--- src/rtl/alu_pkg.sv ---
`default_nettype none
// ============================================================================
//  Module      : alu_pkg
//  Description : Shared widths, ALU opcode encoding, issue-stage FSM state
//                type and command record for the ALU issue stage.
//  Revision    : 1.0 - initial release
// ============================================================================
package alu_pkg;

  localparam int ALU_DATA_W = 8;
  localparam int ALU_SEL_W  = 3;

  // ALU opcode encoding
  localparam logic [ALU_SEL_W-1:0] OP_ADD  = 3'd0;
  localparam logic [ALU_SEL_W-1:0] OP_SUB  = 3'd1;
  localparam logic [ALU_SEL_W-1:0] OP_MUL  = 3'd2;
  localparam logic [ALU_SEL_W-1:0] OP_AND  = 3'd3;
  localparam logic [ALU_SEL_W-1:0] OP_OR   = 3'd4;
  localparam logic [ALU_SEL_W-1:0] OP_NOT  = 3'd5;
  localparam logic [ALU_SEL_W-1:0] OP_XOR  = 3'd6;
  localparam logic [ALU_SEL_W-1:0] OP_XNOR = 3'd7;

  // Issue-stage control states
  typedef enum logic [1:0] {
    IDLE = 2'd0,
    EXEC = 2'd1,
    RESP = 2'd2
  } state_e;

  // One queued ALU command at the default widths
  typedef struct packed {
    logic [ALU_DATA_W-1:0] a;
    logic [ALU_DATA_W-1:0] b;
    logic [ALU_SEL_W-1:0]  sel;
  } cmd_t;

endpackage : alu_pkg
`default_nettype wire

--- src/rtl/alu_cmd_fifo.sv ---
`default_nettype none
// ============================================================================
//  Module      : alu_cmd_fifo
//  Description : Synchronous FIFO for ALU commands. Occupancy counter tells
//                full from empty; pointers wrap naturally since DEPTH is a
//                power of two (minimum 2). Push is ignored while full, pop is
//                ignored while empty.
//  Revision    : 1.0 - initial release
// ============================================================================
module alu_cmd_fifo #(
  parameter int WIDTH = 19,
  parameter int DEPTH = 4
) (
  input  logic             clk,
  input  logic             rst,
  input  logic             push_i,
  input  logic [WIDTH-1:0] data_i,
  input  logic             pop_i,
  output logic [WIDTH-1:0] data_o,
  output logic             full_o,
  output logic             empty_o
);

  localparam int AW = $clog2(DEPTH);

  logic [WIDTH-1:0] mem_q [DEPTH];
  logic [AW-1:0]    wptr_q, rptr_q;
  logic [AW:0]      count_q;
  logic             w_do_push, w_do_pop;

  assign full_o    = (count_q == (AW+1)'(DEPTH));
  assign empty_o   = (count_q == '0);
  assign w_do_push = push_i && !full_o;
  assign w_do_pop  = pop_i && !empty_o;
  assign data_o    = mem_q[rptr_q];

  // Storage array: written at the write pointer on an accepted push
  always_ff @(posedge clk) begin
    if (w_do_push) begin
      mem_q[wptr_q] <= data_i;
    end
  end

  // Pointer and occupancy bookkeeping; push+pop together leaves count as is
  always_ff @(posedge clk) begin
    if (rst) begin
      wptr_q  <= '0;
      rptr_q  <= '0;
      count_q <= '0;
    end else begin
      if (w_do_push) wptr_q <= wptr_q + 1'b1;
      if (w_do_pop)  rptr_q <= rptr_q + 1'b1;
      if (w_do_push && !w_do_pop)      count_q <= count_q + 1'b1;
      else if (!w_do_push && w_do_pop) count_q <= count_q - 1'b1;
    end
  end

endmodule : alu_cmd_fifo
`default_nettype wire

--- src/rtl/alu_issue_stage.sv ---
`default_nettype none
// ============================================================================
//  Module      : alu_issue_stage
//  Description : Clocked valid/ready wrapper around a combinational ALU.
//                Commands are queued in alu_cmd_fifo, issued one at a time on
//                registered operands, and the ALU result is captured one
//                cycle later with a masked carry and a zero flag.
//                Optional macro ALU_ISSUE_STATS_EN adds stat_ops and
//                stat_carries 16-bit wrapping counters.
//  Revision    : 1.0 - initial release
// ============================================================================
module alu_issue_stage
  import alu_pkg::*;
#(
  parameter int DATA_W = ALU_DATA_W,
  parameter int SEL_W  = ALU_SEL_W,
  parameter int DEPTH  = 4
) (
  input  logic              clk,
  input  logic              rst,
  input  logic              in_valid,
  output logic              in_ready,
  input  logic [DATA_W-1:0] in_a,
  input  logic [DATA_W-1:0] in_b,
  input  logic [SEL_W-1:0]  in_sel,
  output logic [DATA_W-1:0] alu_a,
  output logic [DATA_W-1:0] alu_b,
  output logic [SEL_W-1:0]  alu_sel,
  input  logic [DATA_W-1:0] alu_result,
  input  logic              alu_carry,
  output logic              out_valid,
  input  logic              out_ready,
  output logic [DATA_W-1:0] out_result,
  output logic              out_carry,
  output logic              out_zero,
  output logic [SEL_W-1:0]  out_sel
`ifdef ALU_ISSUE_STATS_EN
  ,
  output logic [15:0]       stat_ops,
  output logic [15:0]       stat_carries
`endif
);

  localparam int CMD_W = 2*DATA_W + SEL_W;

  // ---------------------------------------------------------------------------
  // Command FIFO
  // ---------------------------------------------------------------------------
  logic [CMD_W-1:0] w_head;
  logic             w_full, w_empty, w_pop;

  alu_cmd_fifo #(
    .WIDTH (CMD_W),
    .DEPTH (DEPTH)
  ) u_fifo (
    .clk     (clk),
    .rst     (rst),
    .push_i  (in_valid),
    .data_i  ({in_a, in_b, in_sel}),
    .pop_i   (w_pop),
    .data_o  (w_head),
    .full_o  (w_full),
    .empty_o (w_empty)
  );

  assign in_ready = !w_full;

  // ---------------------------------------------------------------------------
  // Control FSM
  // ---------------------------------------------------------------------------
  state_e state_q, state_d;
  logic   w_capture, w_release;

  // State register
  always_ff @(posedge clk) begin
    if (rst) state_q <= IDLE;
    else     state_q <= state_d;
  end

  // Next-state: one command in flight, result held until accepted
  always_comb begin
    state_d = state_q;
    case (state_q)
      IDLE:    if (!w_empty) state_d = EXEC;
      EXEC:    state_d = RESP;
      RESP:    if (out_ready) state_d = w_empty ? IDLE : EXEC;
      default: state_d = IDLE;
    endcase
  end

  // Control outputs: pop loads the ALU operands, capture latches the result
  always_comb begin
    w_pop     = 1'b0;
    w_capture = 1'b0;
    w_release = 1'b0;
    case (state_q)
      IDLE: w_pop = !w_empty;
      EXEC: w_capture = 1'b1;
      RESP: begin
        w_release = out_ready;
        w_pop     = out_ready && !w_empty;
      end
      default: ;
    endcase
  end

  // ---------------------------------------------------------------------------
  // ALU operand registers (hold last value when not loading)
  // ---------------------------------------------------------------------------
  logic [DATA_W-1:0] alu_a_q, alu_b_q;
  logic [SEL_W-1:0]  alu_sel_q;

  // Load the FIFO head into the operand registers on each pop
  always_ff @(posedge clk) begin
    if (rst) begin
      alu_a_q   <= '0;
      alu_b_q   <= '0;
      alu_sel_q <= '0;
    end else if (w_pop) begin
      {alu_a_q, alu_b_q, alu_sel_q} <= w_head;
    end
  end

  assign alu_a   = alu_a_q;
  assign alu_b   = alu_b_q;
  assign alu_sel = alu_sel_q;

  // ---------------------------------------------------------------------------
  // Result capture
  // ---------------------------------------------------------------------------
  logic              w_carry_masked;
  logic [DATA_W-1:0] out_result_q;
  logic              out_carry_q, out_zero_q, out_valid_q;
  logic [SEL_W-1:0]  out_sel_q;

  // Carry is only meaningful for add; every other opcode reports 0
  assign w_carry_masked = (alu_sel_q == SEL_W'(OP_ADD)) ? alu_carry : 1'b0;

  // Capture ALU outputs at the end of EXEC; drop valid once accepted
  always_ff @(posedge clk) begin
    if (rst) begin
      out_valid_q  <= 1'b0;
      out_result_q <= '0;
      out_carry_q  <= 1'b0;
      out_zero_q   <= 1'b0;
      out_sel_q    <= '0;
    end else if (w_capture) begin
      out_valid_q  <= 1'b1;
      out_result_q <= alu_result;
      out_carry_q  <= w_carry_masked;
      out_zero_q   <= (alu_result == '0);
      out_sel_q    <= alu_sel_q;
    end else if (w_release) begin
      out_valid_q  <= 1'b0;
    end
  end

  assign out_valid  = out_valid_q;
  assign out_result = out_result_q;
  assign out_carry  = out_carry_q;
  assign out_zero   = out_zero_q;
  assign out_sel    = out_sel_q;

`ifdef ALU_ISSUE_STATS_EN
  // ---------------------------------------------------------------------------
  // Statistics counters (wrap naturally at 16 bits)
  // ---------------------------------------------------------------------------
  logic [15:0] stat_ops_q, stat_carries_q;

  // Count every executed op and every op that captured a carry
  always_ff @(posedge clk) begin
    if (rst) begin
      stat_ops_q     <= '0;
      stat_carries_q <= '0;
    end else if (w_capture) begin
      stat_ops_q <= stat_ops_q + 16'd1;
      if (w_carry_masked) stat_carries_q <= stat_carries_q + 16'd1;
    end
  end

  assign stat_ops     = stat_ops_q;
  assign stat_carries = stat_carries_q;
`endif

endmodule : alu_issue_stage
`default_nettype wire

--- config.mk ---
export PLATFORM = ihp-sg13g2
export DESIGN_NAME = alu_issue_stage
export DESIGN_NICKNAME = d
export VERILOG_FILES = /design/src/rtl/alu_pkg.sv /design/src/rtl/alu_cmd_fifo.sv /design/src/rtl/alu_issue_stage.sv
export SDC_FILE = /design/constraint.sdc
export NUM_CORES = 1
export LEC_CHECK = 0
export ABC_AREA = 1
export ABC_CLOCK_PERIOD_IN_PS = 2760
export BUFFER_PORTS_ARGS = -buffer_cell sg13g2_buf_2
export CAP_MARGIN = 20
export CORE_MARGIN = 24
export CORE_UTILIZATION = 45
export CTS_CLUSTER_DIAMETER = 150
export CTS_CLUSTER_SIZE = 6
export DETAILED_ROUTE_END_ITERATION = 8
export GPL_TIMING_DRIVEN = 0
export PLACE_DENSITY = 0.69
export SLEW_MARGIN = 30
export SYNTH_ARGS = -nofsm -noshare
export SYNTH_HDL_FRONTEND = slang
export SYNTH_SLANG_ARGS = --single-unit
export TNS_END_PERCENT = 20
--- constraint.sdc ---
create_clock -name clk -period 2.76 [get_ports clk]
set_clock_uncertainty 0.2 [all_clocks]
set_input_delay 0.276 -clock clk [delete_from_list [all_inputs] [get_ports clk]]
set_output_delay 0.276 -clock clk [all_outputs]
set_load 0.005 [all_outputs]
==> results of run 1 <==
cell usage in the layout, fill, tap and decap left out:
cell type / n
buf_4: 6
tiehi: 118
xor2_1: 1
xnor2_1: 2
o21ai_1: 111
a22oi_1: 18
nor2b_1: 2
buf_2: 73
dfrbpq_1: 118
a21oi_1: 59
nand4_1: 1
dlygate4sd3_1: 31
buf_16: 16
nor2_2: 1
mux2_1: 18
nor4_1: 2
nand2b_1: 18
nor2_1: 12
buf_1: 57
nand3_1: 4
inv_1: 73
and2_1: 1
nand2_2: 3
buf_8: 36
nand2_1: 85
nor3_1: 5
a21oi_2: 1
metrics by stage:
step           util [%]  std cells
3_5_place_dp       54.2        782
4_1_cts            64.0        872
3_3_place_gp       52.9        745
6_report           64.0        872
2_1_floorplan         -        681
5_1_grt            64.0        872
cells by family after synthesis:
group / synth area share [%]
buffers and inverters: 7.51
DFF: 59.7
muxes: 3.37
other: 0.0749
and+or+nand+nor: 10.9
xor gates and xnor gates: 0.449
AOI/OAI and AO/OA: 18.1
worst min-delay path, stage by stage:
cell and delay [ns]:
buf_2 0.06, inv_1 0.04, a21oi_2 0.08, o21ai_1 0.10, nor2_1 0.04
sequential cells by signal (all words and copies together) (netlist names):
signal / flops
u_fifo.mem_q: 76
alu_b: 8
out_sel: 3
out_carry: 1
out_result: 8
u_fifo.count_q: 3
alu_sel: 3
u_fifo.rptr_q: 2
u_fifo.wptr_q: 2
out_valid: 1
out_zero: 1
state_q: 2
alu_a: 8
power by group:
part           switching [uW]  total (uW)  internal (uW)
clock network             674        2400           1720
logic                     923        1600            674
registers                 235        3540           3300
total                    1830        7530           5700
cell type report:
cell class,count,area (um2)
tie cells,118,856
multi-input cells,344,3180
flip-flops and latches,118,5780
repair buffers,132,1360
plain buffers,38,385
fillers,1042,7580
clock buffers,49,1500
inverters,63,343
clock inverters,10,54.4
per-layer routing:
| metal | GRT usage [%] | wire length [um] | vias to the layer above |
|---|---|---|---|
| Metal2 | 19.9 | 11800 | 2176 |
| Metal4 | 0.241 | 965 | 0 |
| Metal3 | 11.7 | 9240 | 143 |
| Metal5 | 0 | 0 | - |
| Metal1 | - | - | 2459 |
final timing paths:
| check | endpoint | cells after the start | from | slack (ns) |
|---|---|---|---|---|
| setup / recovery | u_fifo.mem_q[1][8]$_DFFE_PP_ | 11 | u_fifo.count_q[0]$_SDFFE_PP0P_ | 0.82 |
| setup reg to reg | u_fifo.mem_q[1][8]$_DFFE_PP_ | 11 | u_fifo.count_q[0]$_SDFFE_PP0P_ | 0.82 |
| hold reg to reg | out_result[1]$_SDFFE_PP0P_ | 2 | out_result[1]$_SDFFE_PP0P_ | 0.08 |
| hold / removal | u_fifo.wptr_q[0]$_SDFFE_PP0P_ | 5 | in_valid | 0.07 |
==> flow_metrics.tcl, run 1 <==
set metrics [dict create \
    cp_top_family "buffers and inverters" \
    clock_tree.buffer_depth 3 \
    rsz0062_at_grt "no" \
    hold_violations 0 \
    fin_nets 896 \
    worstPathMaxFanout 8 \
    hold_path.class "input port to flop" \
    wire_per_inst_um 25.2 \
    final_layout_size_suffix_gt1_share_pct 15.6 \
    post_cts_resized 0 \
    powerDensity_nw_per_um2 560 \
    cp-end-kind "flop" \
    clock-sinks 118 \
    status "finished, violations left" \
    dieWidth_um 195 \
    core.rowCount 38 \
    finalPower_uw 7530 \
    io_pins 66 \
    path_buf_inv 5 \
    post-route-period-util_pct 70.4 \
    required_ns 2.79 \
    ys_top_cells_by_count "118 x dfrbpq_1, 111 x o21ai_1, 85 x nand2_1, 63 x inv_1, 59 x a21oi_1" \
    violations "fanout limit" \
    cts_htree_levels 5 \
    setup_viol 0 \
    p_leak_uw 0.572 \
    cap_violations 0 \
    slew_viol_final 0 \
    fin_area_um2 13500 \
    fin_setup_tns_ns 0 \
    dp_slack_ns 0.832 \
    syn_to_final_growth_pct 38.8 \
    first_global_vias 4851 \
    grt_pass1_wl_um 33400 \
    cts_buffers 49 \
    fin_ws_ns 0.817 \
    nWellTaps 0 \
    cp-start-kind "flop" \
    synth_area_per_cell_um2 17.2 \
    dpl.hpwl_um 16300 \
    synthDistinctLibCells 25 \
    path_common_cell "buf_1" \
    place_congestion 0.543 \
    drv_fanout 1 \
    die_height_um 195 \
    initial_core_util_pct 46.1 \
    wirelength_um 22000 \
    crit_type "flop to flop" \
    cts_setup_buffers 0 \
    place_area_um2 11400 \
    period_needed_ns 1.94 \
    cp_slowest_cell "buf_1" \
    vdd_drop_max_mv 7.00 \
    drt_first_pass_iters 5 \
    synth_area_leaders "dfrbpq_1 60%, o21ai_1 10%, nand2_1 6.4%" \
    yosysWarnings 1 \
    tritoncts "done" \
    netlist.area_leader.share_pct 59.7 \
    postCtsHoldBufs 31 \
    ys_ff_latch 118 \
    drt_iter0_drc 258 \
    diodes 0 \
    vias_per_cell 5.48 \
    dieArea_um2 37900 \
    groute.usage.overall_pct 7.72 \
    ys_seq_area_share_pct 59.7 \
    root_buffer "buf_8" \
    drcViolationCount 0 \
    grt-ovfl-total 0 \
    clk_pin_slew_ns 0.02 \
    core_um2 21000 \
    crit_arrival_ns 1.97 \
    grt_start_max_net_pins 17 \
    synthCells 564 \
    antenna_left 0 \
    vias 4778 \
    crit_path_max_incr_delay_ns 0.23 \
    clk_latency_ns 0.37 \
    ys.flop_type "dfrbpq_1" \
    timing.fmax_ghz 0.515 \
    path_cells "nor2_2, a21oi_2, and2_1, buf_2, nand2_2, buf_4, buf_1, buf_8, buf_1, nand2_1, o21ai_1" \
    port_buffers 64 \
    max_slew.worst_pin.slew_ns 0.284 \
    maxSlewHeadroom_pct 88.7 \
    whs_ns 0.0694 \
    antenna_found_initial 0 \
    synth.most_common_cell "dfrbpq_1" \
    netlist_area_um2 9690 \
    yosys.area.top_type "dfrbpq_1" \
]
No activity file was read; power rests on OpenSTA's default activity.
==> run 2, diff against run 1 <==
Settings changed: ABC_AREA 1 to 0, ABC_CLOCK_PERIOD_IN_PS 2760 to 1970.
Clock period 2.76 ns to 1.97 ns, I/O delays scaled along.
==> flow_metrics.tcl, run 2 <==
set metrics [dict create \
    status "finished, violations left" \
    wire_per_inst_um 26.3 \
    hold_depth 2 \
    cts_setup_buffers 0 \
    root_buffer "buf_8" \
    dieArea_um2 38300 \
    min_to "alu_b[5]$_SDFFE_PP0P_" \
    die_height_um 196 \
    cp-end-kind "flop" \
    crit_type "flop to flop" \
    cap_violations 0 \
    clk_pin_slew_ns 0.02 \
    cp_top_family "buffers and inverters" \
    maxSlewHeadroom_pct 82.4 \
    yosys.area.top_type "dfrbpq_1" \
    clk_latency_ns 0.36 \
    path_buf_inv 7 \
    fin_nets 724 \
    grt_start_max_net_pins 17 \
    nWellTaps 0 \
    reg2regPathDepth 10 \
    largest_register_ffs 76 \
    cts_htree_levels 5 \
    required_ns 2.01 \
    post-route-period-util_pct 92.6 \
    dieWidth_um 196 \
    synthCells 406 \
    setup_viol 0 \
    top_register "u_fifo.mem_q" \
    netlist.area_leader.share_pct 58.9 \
    dp_cells 610 \
    clock-sinks 118 \
    rsz0062_at_grt "no" \
    drt_iter0_drc 153 \
    core_um2 21200 \
    ys_top_cells_by_count "118 x dfrbpq_1, 76 x mux2_1, 65 x nand2_1, 41 x a21oi_1, 19 x mux4_1" \
    vias_per_cell 5.41 \
    netlist_area_um2 9820 \
    clock_tree.buffer_depth 3 \
    hp-start "alu_b[5]$_SDFFE_PP0P_" \
    place_congestion 0.536 \
    hold_violations 0 \
    synth_area_leaders "dfrbpq_1 59%, mux2_1 14%, mux4_1 7.4%" \
    fin_setup_tns_ns 0 \
    io_pins 66 \
    fin_util_pct 63.8 \
    cts_buffers 49 \
    dpl.hpwl_um 13700 \
    period_needed_ns 1.82 \
    port_buffers 63 \
    max_slew.worst_pin.slew_ns 0.441 \
    crit_path_max_incr_delay_ns 0.19 \
    violations "fanout limit" \
    synth_area_per_cell_um2 24.2 \
    final_layout_size_suffix_gt1_share_pct 21.3 \
    first_global_vias 4185 \
    cp-start-kind "flop" \
    ys.flop_type "dfrbpq_1" \
    vias 3784 \
    fill_cells 976 \
    cp_slowest_cell "mux2_1" \
    fin_area_um2 13500 \
    yosysWarnings 1 \
    grt_pass1_wl_um 29400 \
    powerDensity_nw_per_um2 618 \
    place_area_um2 11400 \
    path_cells "buf_4, buf_1, o21ai_1, buf_4, nor3_2, buf_8, buf_2, buf_16, buf_2, mux2_1" \
    crit_arrival_ns 1.87 \
    tritoncts "done" \
    wirelength_um 18400 \
    antenna_left 0 \
    ys_seq_area_share_pct 58.9 \
    worst-r2r-setup-slack_ns 0.15 \
    fin_cells 700 \
    final_cell_mix "118 x dfrbpq_1, 118 x tiehi, 77 x buf_2" \
    r2r_start "u_fifo.count_q[1]$_SDFFE_PP0P_" \
    drcViolationCount 0 \
    synth.most_common_cell "dfrbpq_1" \
    hold_path.class "flop to flop" \
    p_leak_uw 0.601 \
    core.rowCount 38 \
    slew_viol_final 0 \
    diodes 0 \
    timing.rr.end "u_fifo.mem_q[2][14]$_DFFE_PP_" \
    initial_core_util_pct 46.4 \
    worstPathMaxFanout 8 \
    drt_first_pass_iters 4 \
    syn_to_final_growth_pct 37.5 \
    vdd_drop_max_mv 4.66 \
    grt-ovfl-total 0 \
    drv_fanout 1 \
    antenna_found_initial 0 \
    groute.usage.overall_pct 6.75 \
    timing.fmax_ghz 0.548 \
    ys_ff_latch 118 \
    synthDistinctLibCells 31 \
]
run 2: what timing repair did:
| item | 4_1_cts | 5_1_grt |
|---|---|---|
| hold endpoints to repair | 97 | 0 |
| gates resized for setup | 7 | 3 |
| setup endpoints to repair | 32 | 10 |
| hold buffers | 31 | 0 |
run 2: layout make-up:
type,instances,area (um2),area share (%)
inverters,5,29.0,0.215
clock inverters,10,54.4,0.403
tie cells,118,856,6.34
flip-flops and latches,118,5780,42.8
multi-input cells,249,3470,25.7
plain buffers,33,533,3.95
clock buffers,49,1500,11.1
repair buffers,118,1280,9.46
run 2: through the flow:
stage | worst slack (ns) | power, uW | hold WS, ns
4_1_cts | 0.0348 | 8400 | 0.0970
3_5_place_dp | -0.175 | 4980 | 0.0897
2_1_floorplan | 0.737 | 4700 | 0.0853
3_3_place_gp | 0.586 | 4910 | 0.0859
6_report | 0.145 | 8350 | 0.0970
5_1_grt | 0.0302 | 8650 | 0.116
run 2: logic make-up (layout without fill, tap and decap cells):
logic type,count (synthesis),in the layout,synth area share [%]
multiplexers,95,95,21.4
AO/OA/AOI/OAI,47,47,4.45
buffers and inverters,38,215,5.73
flip-flops,118,118,58.9
AND/OR/NAND/NOR,105,105,9.13
XOR/XNOR,2,2,0.296
other,1,118,0.0739
run 2: where the power goes:
group          internal (uW)  switching, uW
sequential              3950            186
combinational            544            316
clock                   2420            934
total                   6910           1440
run 2: how the worst max path moves through the flow:
| stage | from | to | slack (ns) | depth (start not counted) |
|---|---|---|---|---|
| 2_1_floorplan | u_fifo.count_q[0]$_SDFFE_PP0P_ | u_fifo.mem_q[0][0]$_DFFE_PP_ | 0.74 | 8 |
| 3_3_place_gp | u_fifo.count_q[0]$_SDFFE_PP0P_ | u_fifo.mem_q[0][3]$_DFFE_PP_ | 0.59 | 8 |
| 3_5_place_dp | u_fifo.count_q[1]$_SDFFE_PP0P_ | u_fifo.mem_q[0][2]$_DFFE_PP_ | -0.18 | 10 |
| 4_1_cts | u_fifo.count_q[1]$_SDFFE_PP0P_ | u_fifo.mem_q[1][10]$_DFFE_PP_ | 0.03 | 10 |
| 5_1_grt | u_fifo.count_q[1]$_SDFFE_PP0P_ | u_fifo.mem_q[2][17]$_DFFE_PP_ | 0.03 | 10 |
| 6_report | u_fifo.count_q[1]$_SDFFE_PP0P_ | u_fifo.mem_q[2][14]$_DFFE_PP_ | 0.15 | 10 |
run 2: worst register-to-register path, delay by kind of cell (launching register included):
family / cells / stage delay (ns)
compound gates: 1 / 0.14
buf+inv: 7 / 0.92
flops: 1 / 0.17
mux: 1 / 0.19
simple gates: 1 / 0.10
run 2: metal layers:
layer | GRT usage, % | vias up | routed length, um
Metal3 | 10.7 | 75 | 8200
Metal1 | - | 2010 | -
Metal4 | 0 | 0 | 409
Metal2 | 17.0 | 1699 | 9800
Metal5 | 0 | - | 0
